This run uses the ASAP7 PDK with modified .lib files. The gates' delay, capacitance and power values were changed, so the results differ from those of the original ASAP7. The other PDK files (.lef, .gds, wire RC) are unchanged.

===== config.mk =====
export PLATFORM = asap7
export DESIGN_NAME = instr_fetch
export DESIGN_NICKNAME = d
export VERILOG_FILES = /design/src/rtl/instr_fetch.sv
export SDC_FILE = /design/constraint.sdc
export NUM_CORES = 1
export LEC_CHECK = 0
export ABC_AREA = 1
export BUFFER_PORTS_ARGS = -buffer_cell BUFx2_ASAP7_75t_R
export CAP_MARGIN = 20
export CELL_PAD_IN_SITES_DETAIL_PLACEMENT = 0
export CELL_PAD_IN_SITES_GLOBAL_PLACEMENT = 1
export CORE_MARGIN = 1.2
export CORE_UTILIZATION = 45
export CORNER = WC
export DETAILED_ROUTE_END_ITERATION = 10
export PLACE_DENSITY = 0.86
export SLEW_MARGIN = 20
export SYNTH_ARGS = -nofsm -noshare
export SYNTH_HDL_FRONTEND = slang
export SYNTH_SLANG_ARGS = --single-unit
export TNS_END_PERCENT = 20
export WC_NLDM_LIB_FILES = /design/modified/asap7sc7p5t_AO_RVT_SS_nldm_211120.lib /design/modified/asap7sc7p5t_INVBUF_RVT_SS_nldm_220122.lib /design/modified/asap7sc7p5t_OA_RVT_SS_nldm_211120.lib /design/modified/asap7sc7p5t_SIMPLE_RVT_SS_nldm_211120.lib /design/modified/asap7sc7p5t_SEQ_RVT_SS_nldm_220123.lib

===== constraint.sdc =====
# times in ps, capacitances in fF
create_clock -name clk -period 430 [get_ports clk]
set_clock_uncertainty 20 [all_clocks]
set_input_delay 64.5 -clock clk [delete_from_list [all_inputs] [get_ports clk]]
set_output_delay 64.5 -clock clk [all_outputs]
set_load 2 [all_outputs]

===== src/rtl/instr_fetch.sv =====
// instr_fetch: single-outstanding instruction fetch unit with branch redirect (define IF_PERF_CNT_EN to add the fetch_count accept counter)
module instr_fetch #(
    parameter logic [63:0] RESET_PC = 64'h0
) (
    input  logic        clk,
    input  logic        rst_n,
    output logic        imem_req,
    output logic [63:0] imem_addr,
    input  logic        imem_ack,
    input  logic [31:0] imem_rdata,
    input  logic        branch_taken,
    input  logic [63:0] branch_target,
    output logic        instr_valid,
    input  logic        instr_ready,
    output logic [31:0] instruction,
    output logic [63:0] instr_pc
`ifdef IF_PERF_CNT_EN
    ,
    output logic [31:0] fetch_count
`endif
);
    typedef enum logic [1:0] {FETCH = 2'd0, HOLD = 2'd1, DRAIN = 2'd2} state_e;

    state_e      state_q, state_d;
    logic [63:0] pc_q, pc_d;
    logic [63:0] drain_addr_q, drain_addr_d;
    logic [63:0] instr_pc_q, instr_pc_d;
    logic [31:0] instr_q, instr_d;
    logic        valid_q, valid_d;
    logic [63:0] redirect_pc;

    assign redirect_pc = branch_target & ~64'h3;

    // state register
    always_ff @(posedge clk or negedge rst_n) begin
        if (!rst_n) state_q <= FETCH;
        else        state_q <= state_d;
    end

    // next state: a redirect without ack must wait out the in-flight request in DRAIN
    always_comb begin
        state_d = state_q;
        case (state_q)
            FETCH:   state_d = branch_taken ? (imem_ack ? FETCH : DRAIN) : (imem_ack ? HOLD : FETCH);
            HOLD:    state_d = (branch_taken || instr_ready) ? FETCH : HOLD;
            DRAIN:   state_d = imem_ack ? FETCH : DRAIN;
            default: state_d = FETCH;
        endcase
    end

    // memory request outputs: DRAIN keeps presenting the abandoned request's address
    always_comb begin
        imem_req  = state_q != HOLD;
        imem_addr = state_q == DRAIN ? drain_addr_q : pc_q;
    end

    // datapath next values: redirect has priority over ack and ready
    always_comb begin
        pc_d         = pc_q;
        drain_addr_d = drain_addr_q;
        instr_d      = instr_q;
        instr_pc_d   = instr_pc_q;
        valid_d      = valid_q;
        if (branch_taken) begin
            pc_d    = redirect_pc;
            valid_d = 1'b0;
            if (state_q == FETCH && !imem_ack) drain_addr_d = pc_q;
        end else if (state_q == FETCH && imem_ack) begin
            instr_d    = imem_rdata;
            instr_pc_d = pc_q;
            pc_d       = pc_q + 64'd4;
            valid_d    = 1'b1;
        end else if (state_q == HOLD && instr_ready) begin
            valid_d = 1'b0;
        end
    end

    // datapath registers
    always_ff @(posedge clk or negedge rst_n) begin
        if (!rst_n) begin
            pc_q         <= RESET_PC;
            drain_addr_q <= RESET_PC;
            instr_q      <= 32'h0;
            instr_pc_q   <= 64'h0;
            valid_q      <= 1'b0;
        end else begin
            pc_q         <= pc_d;
            drain_addr_q <= drain_addr_d;
            instr_q      <= instr_d;
            instr_pc_q   <= instr_pc_d;
            valid_q      <= valid_d;
        end
    end

    assign instr_valid = valid_q;
    assign instruction = instr_q;
    assign instr_pc    = instr_pc_q;

`ifdef IF_PERF_CNT_EN
    logic [31:0] fetch_count_q;

    // count words handed to the decoder, wrapping naturally at 2^32
    always_ff @(posedge clk or negedge rst_n) begin
        if (!rst_n)                       fetch_count_q <= 32'h0;
        else if (valid_q && instr_ready)  fetch_count_q <= fetch_count_q + 32'd1;
    end

    assign fetch_count = fetch_count_q;
`endif
endmodule


===== asap7_excerpts/config.mk =====
# Some lines of asap7/config.mk
# A value set with ?= is a default, which the design's own settings replace.
export DONT_USE_CELLS          = *x1p*_ASAP7* *xp*_ASAP7*
export DONT_USE_CELLS          += SDF* ICG*
export PLACE_DENSITY ?= 0.60
export MIN_ROUTING_LAYER       ?= M2
export MIN_CLK_ROUTING_LAYER   ?= M4
export MAX_ROUTING_LAYER       ?= M7

===== asap7_excerpts/tech.lef =====
# Some lines of asap7/lef/asap7_tech_1x_201209.lef
LAYER M2
  TYPE ROUTING ;
  DIRECTION HORIZONTAL ;
  WIDTH 0.018 ;
  PITCH 0.045 0.036 ;
END M2
LAYER M3
  TYPE ROUTING ;
  DIRECTION VERTICAL ;
  PITCH 0.036 ;
  WIDTH 0.018 ;
END M3
LAYER M4
  TYPE ROUTING ;
  DIRECTION HORIZONTAL ;
  PITCH 0.048 ;
  WIDTH 0.024 ;
END M4
LAYER M5
  TYPE ROUTING ;
  DIRECTION VERTICAL ;
  PITCH 0.048 ;
  WIDTH 0.024 ;
END M5
LAYER M6
  TYPE ROUTING ;
  DIRECTION HORIZONTAL ;
  PITCH 0.064 ;
  WIDTH 0.032 ;
END M6
LAYER M7
  TYPE ROUTING ;
  DIRECTION VERTICAL ;
  PITCH 0.064 ;
  WIDTH 0.032 ;
  TYPE ROUTING ;
  DIRECTION VERTICAL ;
END M7
# Some lines of asap7/lef/asap7sc7p5t_28_R_1x_220121a.lef
SITE asap7sc7p5t
  CLASS CORE ;
  SIZE 0.054 BY 0.270 ;
END asap7sc7p5t

===== asap7_excerpts/setRC.tcl =====
# Some lines of asap7/setRC.tcl
# kohm/um and fF/um, for estimates until the routed wires are extracted.
set_layer_rc -layer M2 -resistance 4.62311E-02 -capacitance 1.84542E-01
set_layer_rc -layer M3 -resistance 3.63251E-02 -capacitance 1.53955E-01
set_layer_rc -layer M4 -resistance 2.03083E-02 -capacitance 1.89434E-01
set_layer_rc -layer M5 -resistance 1.93005E-02 -capacitance 1.71593E-01
set_layer_rc -layer M6 -resistance 1.18619E-02 -capacitance 1.76146E-01
set_layer_rc -layer M7 -resistance 1.25311E-02 -capacitance 1.47030E-01
set_wire_rc -signal -resistance 3.23151E-02 -capacitance 1.73323E-01
set_wire_rc -clock -resistance 5.13971E-02 -capacitance 1.44549E-01

===== asap7_excerpts/modified/cells.lib =====
/* modified .lib (not the original values) */
/* Excerpt of the modified library that the flow read. It holds, for a selection of cell families,
   the type with the most instances after synthesis of run 1. It also covers part of the worst setup
   path after synthesis of run 1. Delay tables are given for some arcs of that path, cut to the rows
   and columns near its slews and loads. Further tables are examples, with their first few index
   points only. All files have the units and conditions of the first. Everything else is left out.
   */
/* /design/modified/asap7sc7p5t_AO_RVT_SS_nldm_211120.lib (modified) */
library (asap7sc7p5t_AO_RVT_SS_nldm_211120) {
  delay_model : table_lookup;
  capacitive_load_unit (1,ff);
  leakage_power_unit : "1pW";
  time_unit : "1ps";
  voltage_unit : "1V";
  input_threshold_pct_fall : 50;
  input_threshold_pct_rise : 50;
  nom_voltage : 0.63;
  output_threshold_pct_fall : 50;
  output_threshold_pct_rise : 50;
  slew_lower_threshold_pct_fall : 10;
  slew_lower_threshold_pct_rise : 10;
  slew_upper_threshold_pct_fall : 90;
  slew_upper_threshold_pct_rise : 90;
  lu_table_template (delay_template_7x7_x1) {
    variable_1 : input_net_transition;
    variable_2 : total_output_net_capacitance;
  }
  cell (AO22x1_ASAP7_75t_R) {
    area : 0.13122;
    leakage_power () {
      value : 875.87;
    }
    pin (Y) {
      direction : output;
      function : "(A1 * A2) + (B1 * B2)";
      timing () {
        related_pin : "A1";
        timing_sense : positive_unate;
        timing_type : combinational;
        cell_rise (delay_template_7x7_x1) {
          index_1 ("5, 10");
          index_2 ("0.72, 1.44, 2.88");
          values ( \
            "28.8262, 34.1952, 43.6583", \
            "30.109, 35.4776, 44.938" \
          );
        }
      }
    }
    pin (A1) {
      direction : input;
      capacitance : 0.406476;
    }
    pin (A2) {
      direction : input;
      capacitance : 0.445394;
    }
    pin (B1) {
      direction : input;
      capacitance : 0.432678;
    }
    pin (B2) {
      direction : input;
      capacitance : 0.462596;
    }
  }
}
/* /design/modified/asap7sc7p5t_INVBUF_RVT_SS_nldm_220122.lib (modified) */
library (asap7sc7p5t_INVBUF_RVT_SS_nldm_211120) {
  lu_table_template (delay_template_7x7_x1) {
    variable_1 : input_net_transition;
    variable_2 : total_output_net_capacitance;
  }
  cell (BUFx2_ASAP7_75t_R) {
    area : 0.0729;
    leakage_power () {
      value : 1791.61;
    }
    pin (Y) {
      direction : output;
      function : "A";
    }
    pin (A) {
      direction : input;
      capacitance : 0.54702;
    }
  }
  cell (BUFx4f_ASAP7_75t_R) {
    area : 0.11664;
    pin (Y) {
      direction : output;
      function : "A";
      timing () {
        related_pin : "A";
        timing_sense : positive_unate;
        timing_type : combinational;
        cell_fall (delay_template_7x7_x1) {
          index_1 ("10, 20");
          index_2 ("5.76, 11.52");
          values ( \
            "18.1358, 22.5117", \
            "20.166, 24.5416" \
          );
        }
      }
    }
    pin (A) {
      direction : input;
      capacitance : 1.0245;
    }
  }
  cell (INVx1_ASAP7_75t_R) {
    area : 0.04374;
    leakage_power () {
      value : 318.221;
    }
    pin (Y) {
      direction : output;
      function : "!A";
      timing () {
        related_pin : "A";
        timing_sense : negative_unate;
        timing_type : combinational;
        cell_rise (delay_template_7x7_x1) {
          index_1 ("40, 80");
          index_2 ("0.72, 1.44, 2.88");
          values ( \
            "11.8989, 15.8275, 21.7744", \
            "15.7706, 21.2409, 29.4552" \
          );
        }
      }
    }
    pin (A) {
      direction : input;
      capacitance : 0.654006;
    }
  }
  cell (INVx2_ASAP7_75t_R) {
    area : 0.05832;
    pin (Y) {
      direction : output;
      function : "!A";
      timing () {
        related_pin : "A";
        timing_sense : negative_unate;
        timing_type : combinational;
        cell_fall (delay_template_7x7_x1) {
          index_1 ("10, 20");
          index_2 ("1.44, 2.88");
          values ( \
            "5.58342, 7.67041", \
            "7.47471, 9.90958" \
          );
        }
      }
    }
    pin (A) {
      direction : input;
      capacitance : 1.25358;
    }
  }
}
/* /design/modified/asap7sc7p5t_OA_RVT_SS_nldm_211120.lib (modified) */
library (asap7sc7p5t_OA_RVT_SS_nldm_211120) {
  lu_table_template (delay_template_7x7_x1) {
    variable_1 : input_net_transition;
    variable_2 : total_output_net_capacitance;
  }
  power_lut_template (power_template_7x7_x1) {
    variable_1 : input_transition_time;
    variable_2 : total_output_net_capacitance;
  }
  cell (OA21x2_ASAP7_75t_R) {
    area : 0.10206;
    leakage_power () {
      value : 2121.33;
    }
    pin (Y) {
      direction : output;
      function : "(A1 * B) + (A2 * B)";
      internal_power () {
        related_pin : "B";
        when : "(!A1 * A2)";
        rise_power (power_template_7x7_x1) {
          index_1 ("5, 10, 20");
          index_2 ("1.44, 2.88");
          values ( \
            "0.0853455, 0.0890946", \
            "0.0841514, 0.0877684", \
            "0.0821345, 0.08541" \
          );
        }
      }
    }
    pin (A1) {
      direction : input;
      capacitance : 0.600216;
    }
    pin (A2) {
      direction : input;
      capacitance : 0.635221;
    }
    pin (B) {
      direction : input;
      capacitance : 0.621981;
    }
  }
  cell (OAI21x1_ASAP7_75t_R) {
    area : 0.11664;
    pin (Y) {
      direction : output;
      function : "(!A1 * !A2) + (!B)";
      timing () {
        related_pin : "A2";
        timing_sense : negative_unate;
        timing_type : combinational;
        cell_rise (delay_template_7x7_x1) {
          index_1 ("20, 40");
          index_2 ("0.72, 1.44");
          values ( \
            "10.4022, 12.957", \
            "12.6588, 15.548" \
          );
        }
      }
    }
    pin (A1) {
      direction : input;
      capacitance : 1.20304;
    }
    pin (A2) {
      direction : input;
      capacitance : 1.02301;
    }
    pin (B) {
      direction : input;
      capacitance : 1.36605;
    }
  }
}
/* /design/modified/asap7sc7p5t_SIMPLE_RVT_SS_nldm_211120.lib (modified) */
library (asap7sc7p5t_SIMPLE_RVT_SS_nldm_211120) {
  lu_table_template (delay_template_7x7_x1) {
    variable_1 : input_net_transition;
    variable_2 : total_output_net_capacitance;
  }
  power_lut_template (power_template_7x7_x1) {
    variable_1 : input_transition_time;
    variable_2 : total_output_net_capacitance;
  }
  cell (AND2x2_ASAP7_75t_R) {
    area : 0.08748;
    leakage_power () {
      value : 1151.81;
    }
    pin (Y) {
      direction : output;
      function : "(A * B)";
      timing () {
        related_pin : "A";
        timing_sense : positive_unate;
        timing_type : combinational;
        cell_rise (delay_template_7x7_x1) {
          index_1 ("5, 10, 20");
          index_2 ("1.44, 2.88, 5.76");
          values ( \
            "25.2151, 30.271, 39.176", \
            "26.4858, 31.5392, 40.4504", \
            "28.8201, 33.8577, 42.7662" \
          );
        }
      }
    }
    pin (A) {
      direction : input;
      capacitance : 0.590695;
    }
    pin (B) {
      direction : input;
      capacitance : 0.647312;
    }
  }
  cell (NAND2x1_ASAP7_75t_R) {
    area : 0.08748;
    leakage_power () {
      value : 479.353;
    }
    pin (Y) {
      direction : output;
      function : "(!A) + (!B)";
      timing () {
        related_pin : "B";
        timing_sense : negative_unate;
        timing_type : combinational;
        cell_fall (delay_template_7x7_x1) {
          index_1 ("20, 40");
          index_2 ("2.88, 5.76");
          values ( \
            "15.8607, 24.339", \
            "20.4965, 29.1662" \
          );
        }
      }
      internal_power () {
        related_pin : "B";
        rise_power (power_template_7x7_x1) {
          index_1 ("5, 10, 20");
          index_2 ("0.72, 1.44");
          values ( \
            "0.0944487, 0.097403", \
            "0.0905697, 0.0942688", \
            "0.0875576, 0.0895529" \
          );
        }
      }
    }
    pin (A) {
      direction : input;
      capacitance : 1.08213;
    }
    pin (B) {
      direction : input;
      capacitance : 1.0816;
    }
  }
  cell (NOR2x1_ASAP7_75t_R) {
    area : 0.08748;
    leakage_power () {
      value : 770.942;
    }
    pin (Y) {
      direction : output;
      function : "(!A * !B)";
      timing () {
        related_pin : "A";
        timing_sense : negative_unate;
        timing_type : combinational;
        cell_rise (delay_template_7x7_x1) {
          index_1 ("5, 10");
          index_2 ("0.72, 1.44, 2.88");
          values ( \
            "13.3869, 17.851, 26.6818", \
            "14.9537, 19.4509, 28.318" \
          );
        }
      }
    }
    pin (A) {
      direction : input;
      capacitance : 1.21286;
    }
    pin (B) {
      direction : input;
      capacitance : 1.23279;
    }
  }
  cell (OR3x1_ASAP7_75t_R) {
    area : 0.08748;
    leakage_power () {
      value : 612.887;
    }
    pin (Y) {
      direction : output;
      function : "(A) + (B) + (C)";
    }
    pin (A) {
      direction : input;
      capacitance : 0.576638;
    }
    pin (B) {
      direction : input;
      capacitance : 0.536448;
    }
    pin (C) {
      direction : input;
      capacitance : 0.536995;
    }
  }
  cell (OR4x1_ASAP7_75t_R) {
    area : 0.10206;
    pin (Y) {
      direction : output;
      function : "(A) + (B) + (C) + (D)";
      timing () {
        related_pin : "D";
        timing_sense : positive_unate;
        timing_type : combinational;
        cell_fall (delay_template_7x7_x1) {
          index_1 ("20, 40");
          index_2 ("1.44, 2.88, 5.76");
          values ( \
            "44.2353, 50.9991, 62.2015", \
            "46.3755, 53.1339, 64.3359" \
          );
        }
      }
    }
    pin (A) {
      direction : input;
      capacitance : 0.581687;
    }
    pin (B) {
      direction : input;
      capacitance : 0.535374;
    }
    pin (C) {
      direction : input;
      capacitance : 0.531146;
    }
    pin (D) {
      direction : input;
      capacitance : 0.551193;
    }
  }
  cell (TIEHIx1_ASAP7_75t_R) {
    area : 0.04374;
    leakage_power () {
      value : 0.82382;
    }
    pin (H) {
      direction : output;
      function : "1";
    }
  }
  cell (XOR2x2_ASAP7_75t_R) {
    area : 0.16038;
    leakage_power () {
      value : 2534.48;
    }
    pin (Y) {
      direction : output;
      function : "(A * !B) + (!A * B)";
      timing () {
        related_pin : "A";
        timing_sense : positive_unate;
        timing_type : combinational;
        when : "!B";
        cell_rise (delay_template_7x7_x1) {
          index_1 ("5, 10");
          index_2 ("1.44, 2.88");
          values ( \
            "21.0578, 24.95", \
            "21.9863, 25.8702" \
          );
        }
      }
    }
    pin (A) {
      direction : input;
      capacitance : 1.10143;
    }
    pin (B) {
      direction : input;
      capacitance : 1.1715;
    }
  }
}
/* /design/modified/asap7sc7p5t_SEQ_RVT_SS_nldm_220123.lib (modified) */
library (asap7sc7p5t_SEQ_RVT_SS_nldm_220123) {
  lu_table_template (delay_template_7x7) {
    variable_1 : input_net_transition;
    variable_2 : total_output_net_capacitance;
  }
  power_lut_template (passive_power_template_7x1) {
    variable_1 : input_transition_time;
  }
  cell (DFFASRHQNx1_ASAP7_75t_R) {
    area : 0.37908;
    leakage_power () {
      value : 2522.77;
    }
    pin (QN) {
      direction : output;
      function : "IQN";
      timing () {
        related_pin : "CLK";
        timing_sense : non_unate;
        timing_type : rising_edge;
        cell_fall (delay_template_7x7) {
          index_1 ("5, 10, 20");
          index_2 ("1.44, 2.88, 5.76");
          values ( \
            "82.5225, 95.5825, 114.488", \
            "84.2275, 97.29, 116.183", \
            "87.6113, 100.678, 119.58" \
          );
        }
      }
    }
    pin (CLK) {
      direction : input;
      capacitance : 0.507759;
      internal_power () {
        when : "(!D * !RESETN * !SETN * !QN)";
        rise_power (passive_power_template_7x1) {
          index_1 ("5, 10");
          values ( \
            "0.148588, 0.147487" \
          );
        }
      }
    }
    pin (D) {
      direction : input;
      capacitance : 0.617539;
    }
    pin (RESETN) {
      direction : input;
      capacitance : 0.823709;
    }
    pin (SETN) {
      direction : input;
      capacitance : 1.2009;
    }
    ff (IQN,IQNN) {
      clear : "!SETN";
      clocked_on : "CLK";
      next_state : "!D";
      preset : "!RESETN";
    }
  }
}

# results with the modified .lib
Cells and area after synthesis of run 1, for the excerpt's cell types
instances and area
  cell type         count  area of all instances (um2)
  INVx1             323    14.128
  NAND2x1           270    23.620
  DFFASRHQNx1       221    83.777
  OA21x2            209    21.331
  OR3x1             159    13.909
  BUFx2             85     6.196
  NOR2x1            78     6.823
  OAI21x1           65     7.582
  AO22x1            31     4.068
  INVx2             25     1.458
  XOR2x2            12     1.925
  OR4x1             9      0.919
  AND2x2            7      0.612
  BUFx4f            3      0.350
  TIEHIx1           1      0.044
  other types (21)  140    17.481
  all cells         1638   204.222

Worst setup path after synthesis of run 1, arc by arc
Ideal clock, no wire load.

start of the path
  path kind = reg-to-reg
  launch clock arrival = 0.0 ps

arc by arc
  cell type    arc        edges         input transition (ps)  fanout  output load (fF)  arc delay (ps)  output arrival (ps)
  DFFASRHQNx1  CLK to QN  rise to fall  0.0                    5       5.61              111.8           111.8
  INVx1        A to Y     fall to rise  78.8                   3       2.69              28.2            140.0
  NAND2x1      B to Y     rise to fall  34.0                   2       2.89              19.1            159.1
  OR4x1        D to Y     fall to fall  23.6                   4       2.12              47.8            206.9
  OR2x2        B to Y     fall to fall  24.6                   1       1.02              25.9            232.9
  BUFx4f       A to Y     fall to fall  10.5                   7       5.81              18.3            251.1
  OR3x1        A to Y     fall to fall  12.2                   2       2.06              34.1            285.3
  OAI21x1      A2 to Y    fall to rise  21.5                   1       1.25              12.5            297.7
  INVx2        A to Y     rise to fall  17.1                   1       2.23              8.2             306.0
  NAND2x2      B to Y     fall to rise  8.8                    1       0.62              7.4             313.3

at the end point
  data arrival time = 313.3 ps
  data required time = 379.4 ps
  slack = 66.1 ps

# results with the modified .lib
==> results of run 1 <==
## stage by stage
stage          setup slack [ps]  cells  area (um2)   util  total power, mW
2_1_floorplan              66.1   1861         214      -            0.810
3_3_place_gp               47.7   2233         234  0.525            0.943
3_5_place_dp               45.4   2233         234  0.525            0.948
4_1_cts                    7.18   2373         248  0.554             1.30
5_1_grt                    4.95   2383         248  0.556             1.35
6_report                   12.0   2383         248  0.556             1.29
## layer usage
metal / global-route usage / wire, um
M7: 0 / 0
M6: 0 / 0
M3: 0.220 / 2500
M5: 0.0230 / 181
M2: 0.275 / 2020
M4: 0.0322 / 652
## final cells by class
type / count / share of cell area
Inverter: 353 / 0.0643
Tap cell: 156 / 0.0183
Sequential cell: 221 / 0.337
Clock inverter: 4 / 0.00117
Timing Repair Buffer: 421 / 0.128
Tie cell: 225 / 0.0396
Clock buffer: 47 / 0.0257
Multi-Input combinational cell: 956 / 0.386
## tightest hold or removal path, stage by stage
cell and delay, ps:
BUFx2 13, BUFx2 15, NAND2x1 12, OAI21x1 6, INVx1 6, NAND2x1 6
## state kept, by name, summed over array words and instances (netlist names)
register	flops
drain_addr_q	62
instr_pc	62
instr_valid	1
instruction	32
pc_q	62
state_q	2
## path summary, 6_finish.rpt
check	cells past startpoint	slack [ps]	from	end
max in group asynchronous	5	288	rst_n	instr_pc[18]$_DFFE_PN0P_
min in group asynchronous	5	7	rst_n	drain_addr_q[35]$_DFFE_PN0P_
min	6	4	branch_target[44]	pc_q[44]$_DFFE_PN0P_
max reg2reg	10	32	pc_q[14]$_DFFE_PN0P_	pc_q[63]$_DFFE_PN0P_
min reg2reg	1	50	instr_valid$_DFFE_PN0P_	instr_valid$_DFFE_PN0P_
max	7	12	state_q[1]$_DFF_PN0_	imem_addr[39]
## where the power goes
| part | leakage (nW) | switching, mW | total (mW) | internal [mW] |
|---|---|---|---|---|
| registers | 352 | 0.0480 | 0.442 | 0.394 |
| clock network | 109 | 0.193 | 0.334 | 0.142 |
| logic | 1110 | 0.337 | 0.512 | 0.174 |
## logic make-up after synthesis
kind of cell,count (synthesis)
AOI/OAI and AO/OA,361
xor gates and xnor gates,12
buffers and inverters,459
DFF,221
other,2
and+or+nand+nor,583
## what timing repair did
| action | in CTS | in global routing |
|---|---|---|
| hold endpoints to repair | 117 | 19 |
| endpoints found under the setup margin | 0 | 28 |
| setup buffers | 0 | 2 |
| hold buffers | 89 | 8 |
## cells in the mapped netlist, types with 2 or more instances
cell	n	share of area
NAND2x2	17	0.012
OR3x1	159	0.068
OAI21x1	65	0.037
NOR2x1	78	0.033
NAND2x1	270	0.12
NAND3x1	6	0.0047
OA31x2	10	0.011
AO221x1	3	0.0021
BUFx4f	3	0.0017
DFFASRHQNx1	221	0.41
OA211x2	3	0.0017
INVx4	2	0.00086
AND3x1	2	0.00086
OAI22x1	10	0.0071
BUFx3	10	0.0043
BUFx6f	8	0.0057
INVx3	3	0.0011
AND2x2	7	0.0030
OR4x1	9	0.0045
OR2x2	18	0.0077
AOI21x1	2	0.0011
INVx2	25	0.0071
OA21x2	209	0.10
BUFx2	85	0.030
INVx1	323	0.069
NOR2x2	11	0.0079
AO21x1	28	0.012
NAND3x2	2	0.0029
XOR2x2	12	0.0094
AO22x1	31	0.020
==> impl_metrics.ini, run 1 <==
[power]
cellPowerDensity_mw_per_mm2 = 5190
ir_worst_vdd_mv = 3.57
p_leak_nw = 1570

[cts]
numCtsBuffers = 29
cts_buffer_depth = 3
clk_latency_ps = 81
cts_tree = done
clk_pin_slew_ps = 13
clkSinkCount = 221
clockRootBuffer = BUFx4
cts_repair_resize_count = 0
h-tree-depth = 1

[global_routing]
gr-total-overflow = 0
grt_usage = 0.112
grt_pass1_vias = 14200
grt_max_degree = 93
grt_pass1_wl_mm = 8.03

[critical_path]
worst-path-max-fanout = 43
setup.worst_path.end_class = output pin
worstPathRequired_ps = 346
cp_top_family = flip-flops
slowest_delay_ps = 85
crit_buf_inv = 4
cp_slowest_cell = DFFASRHQNx1
path_class = reg2out
path_cells = INVx1 -> NAND2x1 -> BUFx3 -> BUFx10 -> NAND2x1 -> OA21x2 -> BUFx2
cp_common_cell = NAND2x1
arrival_ps = 334
startpoint_type = flop

[flow_run]
maxCapViolations = 0

[routing]
drc = 0
routed_wl_mm = 5.36
avgRoutedWirePerCell_um = 2.25
via_per_inst = 6.76
postRouteAntennaNets = 0
drt-initial-drc-count = 352
dr.pass1.iters = 4
via_count = 16100

[yosys]
synth_comb_area_leader = simple AND/OR/NAND/NOR gates
ys_seq_area_frac = 0.410
synthFlopType = DFFASRHQNx1
synth-simple-area-share = 0.263
synth_cell_type_count = 36
syn_inst = 1638
async_reset_ff_frac = 1.00
synth_xor_area_frac = 0.00942
synth_seq_cells = 221
synth_compound_area_frac = 0.196
synth_adder_area_share = 0
synth-warning-count = 1
synth_area_um2 = 204
syn_area_per_cell_um2 = 0.125

[timing]
finalMaxSlewViolations = 0
setup_tns_ps = 0
timing.final.crit_share = 0.972
max_freq_mhz = 2390
hold_viol_final = 0
fin_crit_ps = 418
grt_setup_unrepaired = no
worst_pin_slew_ps = 235
relSlewSlack = 0.266
worst_hold_slack_ps = 4.45
setup_viol = 0

[min_path]
min_path_type = in2reg

[final_layout]
final_common_cell = BUFx2
seq_area_um2 = 83.8
drive_gt1_frac = 0.356
antenna_cells = 0
area_growth_pct = 21.6
mostFrequentLayoutCells = BUFx2, INVx1, NAND2x1
fill_cells = 2482
multi_input_area_um2 = 95.8
nets = 2308

[floorplanning]
rows = 78
die_area_um2 = 562
die-height_um = 23.7
io_pins = 263
start_util = 0.457
core_um2 = 447
fp.dieW_um = 23.7

[placement]
place.gp.congestion = 0.572
portBuffers = 256
dp_hpwl_mm = 3.98

[outcome]
status = finished clean
Note: power is estimated with default switching activity, not from simulation.
==> inputs of run 2 (changes only) <==
--- a/config.mk
+++ b/config.mk
@@ -14,7 +14,7 @@
 export CORE_UTILIZATION = 45
 export CORNER = WC
 export DETAILED_ROUTE_END_ITERATION = 10
-export PLACE_DENSITY = 0.86
+export PLACE_DENSITY_LB_ADDON = 0.1
 export SLEW_MARGIN = 20
 export SYNTH_ARGS = -nofsm -noshare
 export SYNTH_HDL_FRONTEND = slang
# results with the modified .lib
==> impl_metrics.ini, run 2 (synthesis results as in run 1) <==
[flow_run]
maxCapViolations = 0

[routing]
via_count = 16300
dr.pass1.iters = 3
drt-initial-drc-count = 339
drc = 0
via_per_inst = 6.83
postRouteAntennaNets = 0
routed_wl_mm = 5.53
avgRoutedWirePerCell_um = 2.32

[cts]
clk_latency_ps = 82
clkSinkCount = 221
h-tree-depth = 1
clk_pin_slew_ps = 13
cts_buffer_depth = 3
numCtsBuffers = 29
cts_tree = done
clockRootBuffer = BUFx4

[outcome]
status = finished with violations
violations = negative setup slack

[critical_path]
cp.depth = 7
arrival_ps = 350
cp_slowest_cell = DFFASRHQNx1
r2r_start = pc_q[9]$_DFFE_PN0P_
cp-startpoint = state_q[1]$_DFF_PN0_
crit_buf_inv = 4
r2r-end = pc_q[63]$_DFFE_PN0P_
endpoint = imem_addr[41]
path_class = reg2out
setup.worst_path.end_class = output pin
worstPathRequired_ps = 346
reg2reg_slack_ps = 37
worst-path-max-fanout = 30
cp_top_family = flip-flops
slowest_delay_ps = 100
startpoint_type = flop
reg2reg_depth = 11
path_cells = INVx1 -> NAND2x2 -> BUFx3 -> BUFx12 -> NAND2x2 -> OA21x2 -> BUFx3

[placement]
portBuffers = 256
dp_slack_ps = 46.0
place.gp.congestion = 0.568
dp_hpwl_mm = 3.98

[timing]
max_freq_mhz = 2300
setup_viol = 2
worst_hold_slack_ps = 2.92
worst_pin_slew_ps = 221
fin_crit_ps = 435
timing.final.crit_share = 1.01
hold_viol_final = 0
grt_setup_unrepaired = yes
finalMaxSlewViolations = 0
relSlewSlack = 0.311
fin_ws_ps = -4.98

[floorplanning]
die_area_um2 = 562
die-height_um = 23.7
core_um2 = 447
rows = 78
io_pins = 263
fp.dieW_um = 23.7
start_util = 0.457

[power]
p_leak_nw = 1600
finalPower_mw = 1.30
ir_worst_vdd_mv = 3.08
cellPowerDensity_mw_per_mm2 = 5180

[final_layout]
drive_gt1_frac = 0.365
mostFrequentLayoutCells = BUFx2, INVx1, NAND2x1
nets = 2310
area_growth_pct = 22.7
antenna_cells = 0
final_common_cell = BUFx2
final_core_util = 0.561

[global_routing]
grt_usage = 0.114
grt_pass1_vias = 14100
grt_max_degree = 124
gr-total-overflow = 0
grt_pass1_wl_mm = 8.13

[min_path]
min_path_type = in2async
-- run 2: cell count changes in the layout (fill, tap and decap cells not counted), sizes merged --
cell / previous run / this run
INV: 357 / 361
BUF: 468 / 465
-- run 2: how the worst min path moves through the flow --
| stage | start | endpoint | slack (ps) | cells after the start |
|---|---|---|---|---|
| floorplan | rst_n | drain_addr_q[10]$_DFFE_PN0P_ | 19 | 0 |
| finish | rst_n | drain_addr_q[57]$_DFFE_PN0P_ | 3 | 4 |
| CTS | rst_n | drain_addr_q[62]$_DFFE_PN0P_ | 0.4 | 4 |
| detailed placement | rst_n | instruction[14]$_DFFE_PN0P_ | 50 | 1 |
| global placement | rst_n | instruction[14]$_DFFE_PN0P_ | 50 | 1 |
| global route | rst_n | drain_addr_q[57]$_DFFE_PN0P_ | 0.002 | 4 |
-- run 2: cell type report --
type | instances | area [um2]
clock inverters | 8 | 0.481
repair buffers | 423 | 32.9
multi-input cells | 956 | 97.0
well taps | 156 | 4.55
inverters | 353 | 16.0
fillers | 2535 | 196
tie cells | 225 | 9.84
flip-flops and latches | 221 | 83.8
clock buffers | 42 | 6.11
-- run 2: stage by stage --
stage	setup TNS [ps]	cell area (um2)	cells
after CTS	0	248	2375
after global routing	-285	251	2384
final	-6.39	251	2384
after global placement	0	234	2225
after detailed placement	0	234	2225
after floorplan	0	214	1861
-- run 2: per-layer routing --
metal  global-route usage  vias to the layer above  wire length (um)
M1                      -                     5997                 -
M5                 0.0227                        0               175
M7                      0                        -                 0
M3                  0.217                     1005              2530
M6                      0                        0                 0
M4                 0.0317                      162               592
M2                  0.290                     9109              2230
-- run 2: power by group --
| group | switching [mW] | internal [mW] | leakage, nW |
|---|---|---|---|
| Combinational | 0.342 | 0.178 | 1140 |
| Sequential | 0.0475 | 0.394 | 352 |
| Clock | 0.197 | 0.139 | 107 |
| Total | 0.586 | 0.710 | 1600 |
-- run 2: worst reg2reg max path, delay by kind of cell (launching register included) --
family | cells | stage delay (ps)
simple gates | 7 | 165
flops | 1 | 102
buf+inv | 2 | 49
compound gates | 2 | 23
-- run 2: what timing repair did --
| action | CTS | global route |
|---|---|---|
| hold buffers | 100 | 4 |
| setup endpoints to repair | 0 | 38 |
| endpoints found under the hold margin | 155 | 4 |
| setup buffers | 0 | 3 |
| gates resized for setup | 0 | 35 |
==> inputs of run 3 (changes only) <==
--- a/config.mk
+++ b/config.mk
@@ -14,7 +14,7 @@
 export CORE_UTILIZATION = 45
 export CORNER = WC
 export DETAILED_ROUTE_END_ITERATION = 10
-export PLACE_DENSITY_LB_ADDON = 0.1
+export PLACE_DENSITY_LB_ADDON = 0.3
 export SLEW_MARGIN = 20
 export SYNTH_ARGS = -nofsm -noshare
 export SYNTH_HDL_FRONTEND = slang
# results with the modified .lib
==> impl_metrics.ini, run 3 (synthesis results as in run 1) <==
[critical_path]
setup.worst_path.end_class = output pin
reg2reg_slack_ps = 38
path_cells = INVx1 -> NAND2x1 -> BUFx6f -> NAND2x1 -> OA21x2 -> BUFx2
path_class = reg2out
cp_top_family = flip-flops
arrival_ps = 334
endpoint = imem_addr[14]
r2r-end = pc_q[27]$_DFFE_PN0P_
cp-startpoint = state_q[1]$_DFF_PN0_
r2r_start = pc_q[8]$_DFFE_PN0P_
slowest_delay_ps = 93
worstPathRequired_ps = 346
worst-path-max-fanout = 60
cp.depth = 6
startpoint_type = flop
cp_slowest_cell = DFFASRHQNx1
cp_common_cell = NAND2x1
crit_buf_inv = 3
reg2reg_depth = 9

[floorplanning]
io_pins = 263
fp.dieW_um = 23.7
rows = 78
die_area_um2 = 562
start_util = 0.457
die-height_um = 23.7
core_um2 = 447

[routing]
routed_wl_mm = 5.46
via_per_inst = 6.83
avgRoutedWirePerCell_um = 2.29
via_count = 16300
drc = 0
postRouteAntennaNets = 0
dr.pass1.iters = 4
drt-initial-drc-count = 274

[placement]
portBuffers = 256
place_inst = 2236
dp_slack_ps = 52.3
place.gp.congestion = 0.571
place_area_um2 = 235
dp_hpwl_mm = 4.01

[cts]
numCtsBuffers = 29
cts_buffer_depth = 3
h-tree-depth = 1
clkSinkCount = 221
cts_tree = done
clockRootBuffer = BUFx4
clk_pin_slew_ps = 13
clk_latency_ps = 80

[timing]
finalMaxSlewViolations = 0
hold_viol_final = 0
grt_setup_unrepaired = yes
worst_pin_slew_ps = 206
worst_hold_slack_ps = 3.11
timing.final.crit_share = 0.973
max_freq_mhz = 2390
setup_viol = 0
fin_ws_ps = 11.5
relSlewSlack = 0.355
fin_crit_ps = 419

[power]
clockPowerShare = 0.263
p_seq_frac = 0.339
p_sw_frac = 0.447
power_switching_mw = 0.581
cellPowerDensity_mw_per_mm2 = 5210
p_int_mw = 0.717
p_leak_nw = 1590
p_comb_frac = 0.398
ir_worst_vdd_mv = 2.87

[global_routing]
grt_pass1_wl_mm = 8.22
grt_max_degree = 93
gr-total-overflow = 0
grt_usage = 0.114
grt_pass1_vias = 14500

[final_layout]
antenna_cells = 0
drive_gt1_frac = 0.359
final_cells = 2387
final_area_um2 = 249
final_core_util = 0.558
final_common_cell = BUFx2
area_growth_pct = 22.1
nets = 2310
mostFrequentLayoutCells = BUFx2, INVx1, NAND2x1

[flow_run]
maxCapViolations = 0

[outcome]
status = finished clean

[min_path]
min_path_type = in2reg
run 3: cell count changes in the layout (fill, tap and decap cells not counted), sizes merged:
cell | before | now
INV | 361 | 356
BUF | 465 | 473
run 3: routing by layer:
layer / routed length, um / GRT usage / vias up
M7: 0 / 0 / -
M5: 154 / 0.0174 / 0
M3: 2500 / 0.219 / 1027
M4: 616 / 0.0348 / 159
M1: - / - / 6000
M6: 0 / 0 / 0
M2: 2180 / 0.291 / 9114
run 3: tightest hold or removal path, delay by kind of cell:
kind	cells	cell delay (ps)
buffers and inverters	1	14
AOI/OAI and AO/OA	1	24
and+or+nand+nor	2	18
run 3: repair_timing:
item                                    4_1_cts  5_1_grt
resized for setup                             0        9
setup buffers                                 0        4
endpoints found under the hold margin       124        1
hold buffers                                 92        1
endpoints found under the setup margin        0       46
run 3: worst min path at each step:
stage / start / endpoint / slack (ps) / depth (start not counted)
2_1_floorplan: rst_n / drain_addr_q[10]$_DFFE_PN0P_ / 19 / 0
3_3_place_gp: rst_n / instr_pc[42]$_DFFE_PN0P_ / 40 / 1
3_5_place_dp: rst_n / instr_pc[42]$_DFFE_PN0P_ / 41 / 1
4_1_cts: branch_target[11] / pc_q[11]$_DFFE_PN0P_ / 1 / 4
5_1_grt: branch_target[11] / pc_q[11]$_DFFE_PN0P_ / 0.4 / 4
6_report: branch_target[11] / pc_q[11]$_DFFE_PN0P_ / 3 / 4
run 3: layout make-up:
type | instances | area, um2
multi-input cells | 956 | 96.0
inverters | 353 | 16.0
well taps | 156 | 4.55
flip-flops and latches | 221 | 83.8
repair buffers | 423 | 32.3
fillers | 2579 | 198
tie cells | 225 | 9.84
clock buffers | 50 | 6.74
clock inverters | 3 | 0.190
run 3: through the flow:
step / power [mW] / TNS, ps
2_1_floorplan: 0.810 / 0
3_3_place_gp: 0.945 / 0
3_5_place_dp: 0.949 / 0
4_1_cts: 1.31 / 0
5_1_grt: 1.36 / -5.27
6_report: 1.30 / 0
run 3: power by group through the flow:
stage / clock network (mW) / logic, mW / registers, mW
after detailed placement: 0 / 0.505 / 0.444
after global placement: 0 / 0.502 / 0.443
final: 0.342 / 0.518 / 0.440
after global routing: 0.364 / 0.550 / 0.446
after CTS: 0.347 / 0.518 / 0.441
after floorplan: 0 / 0.368 / 0.442
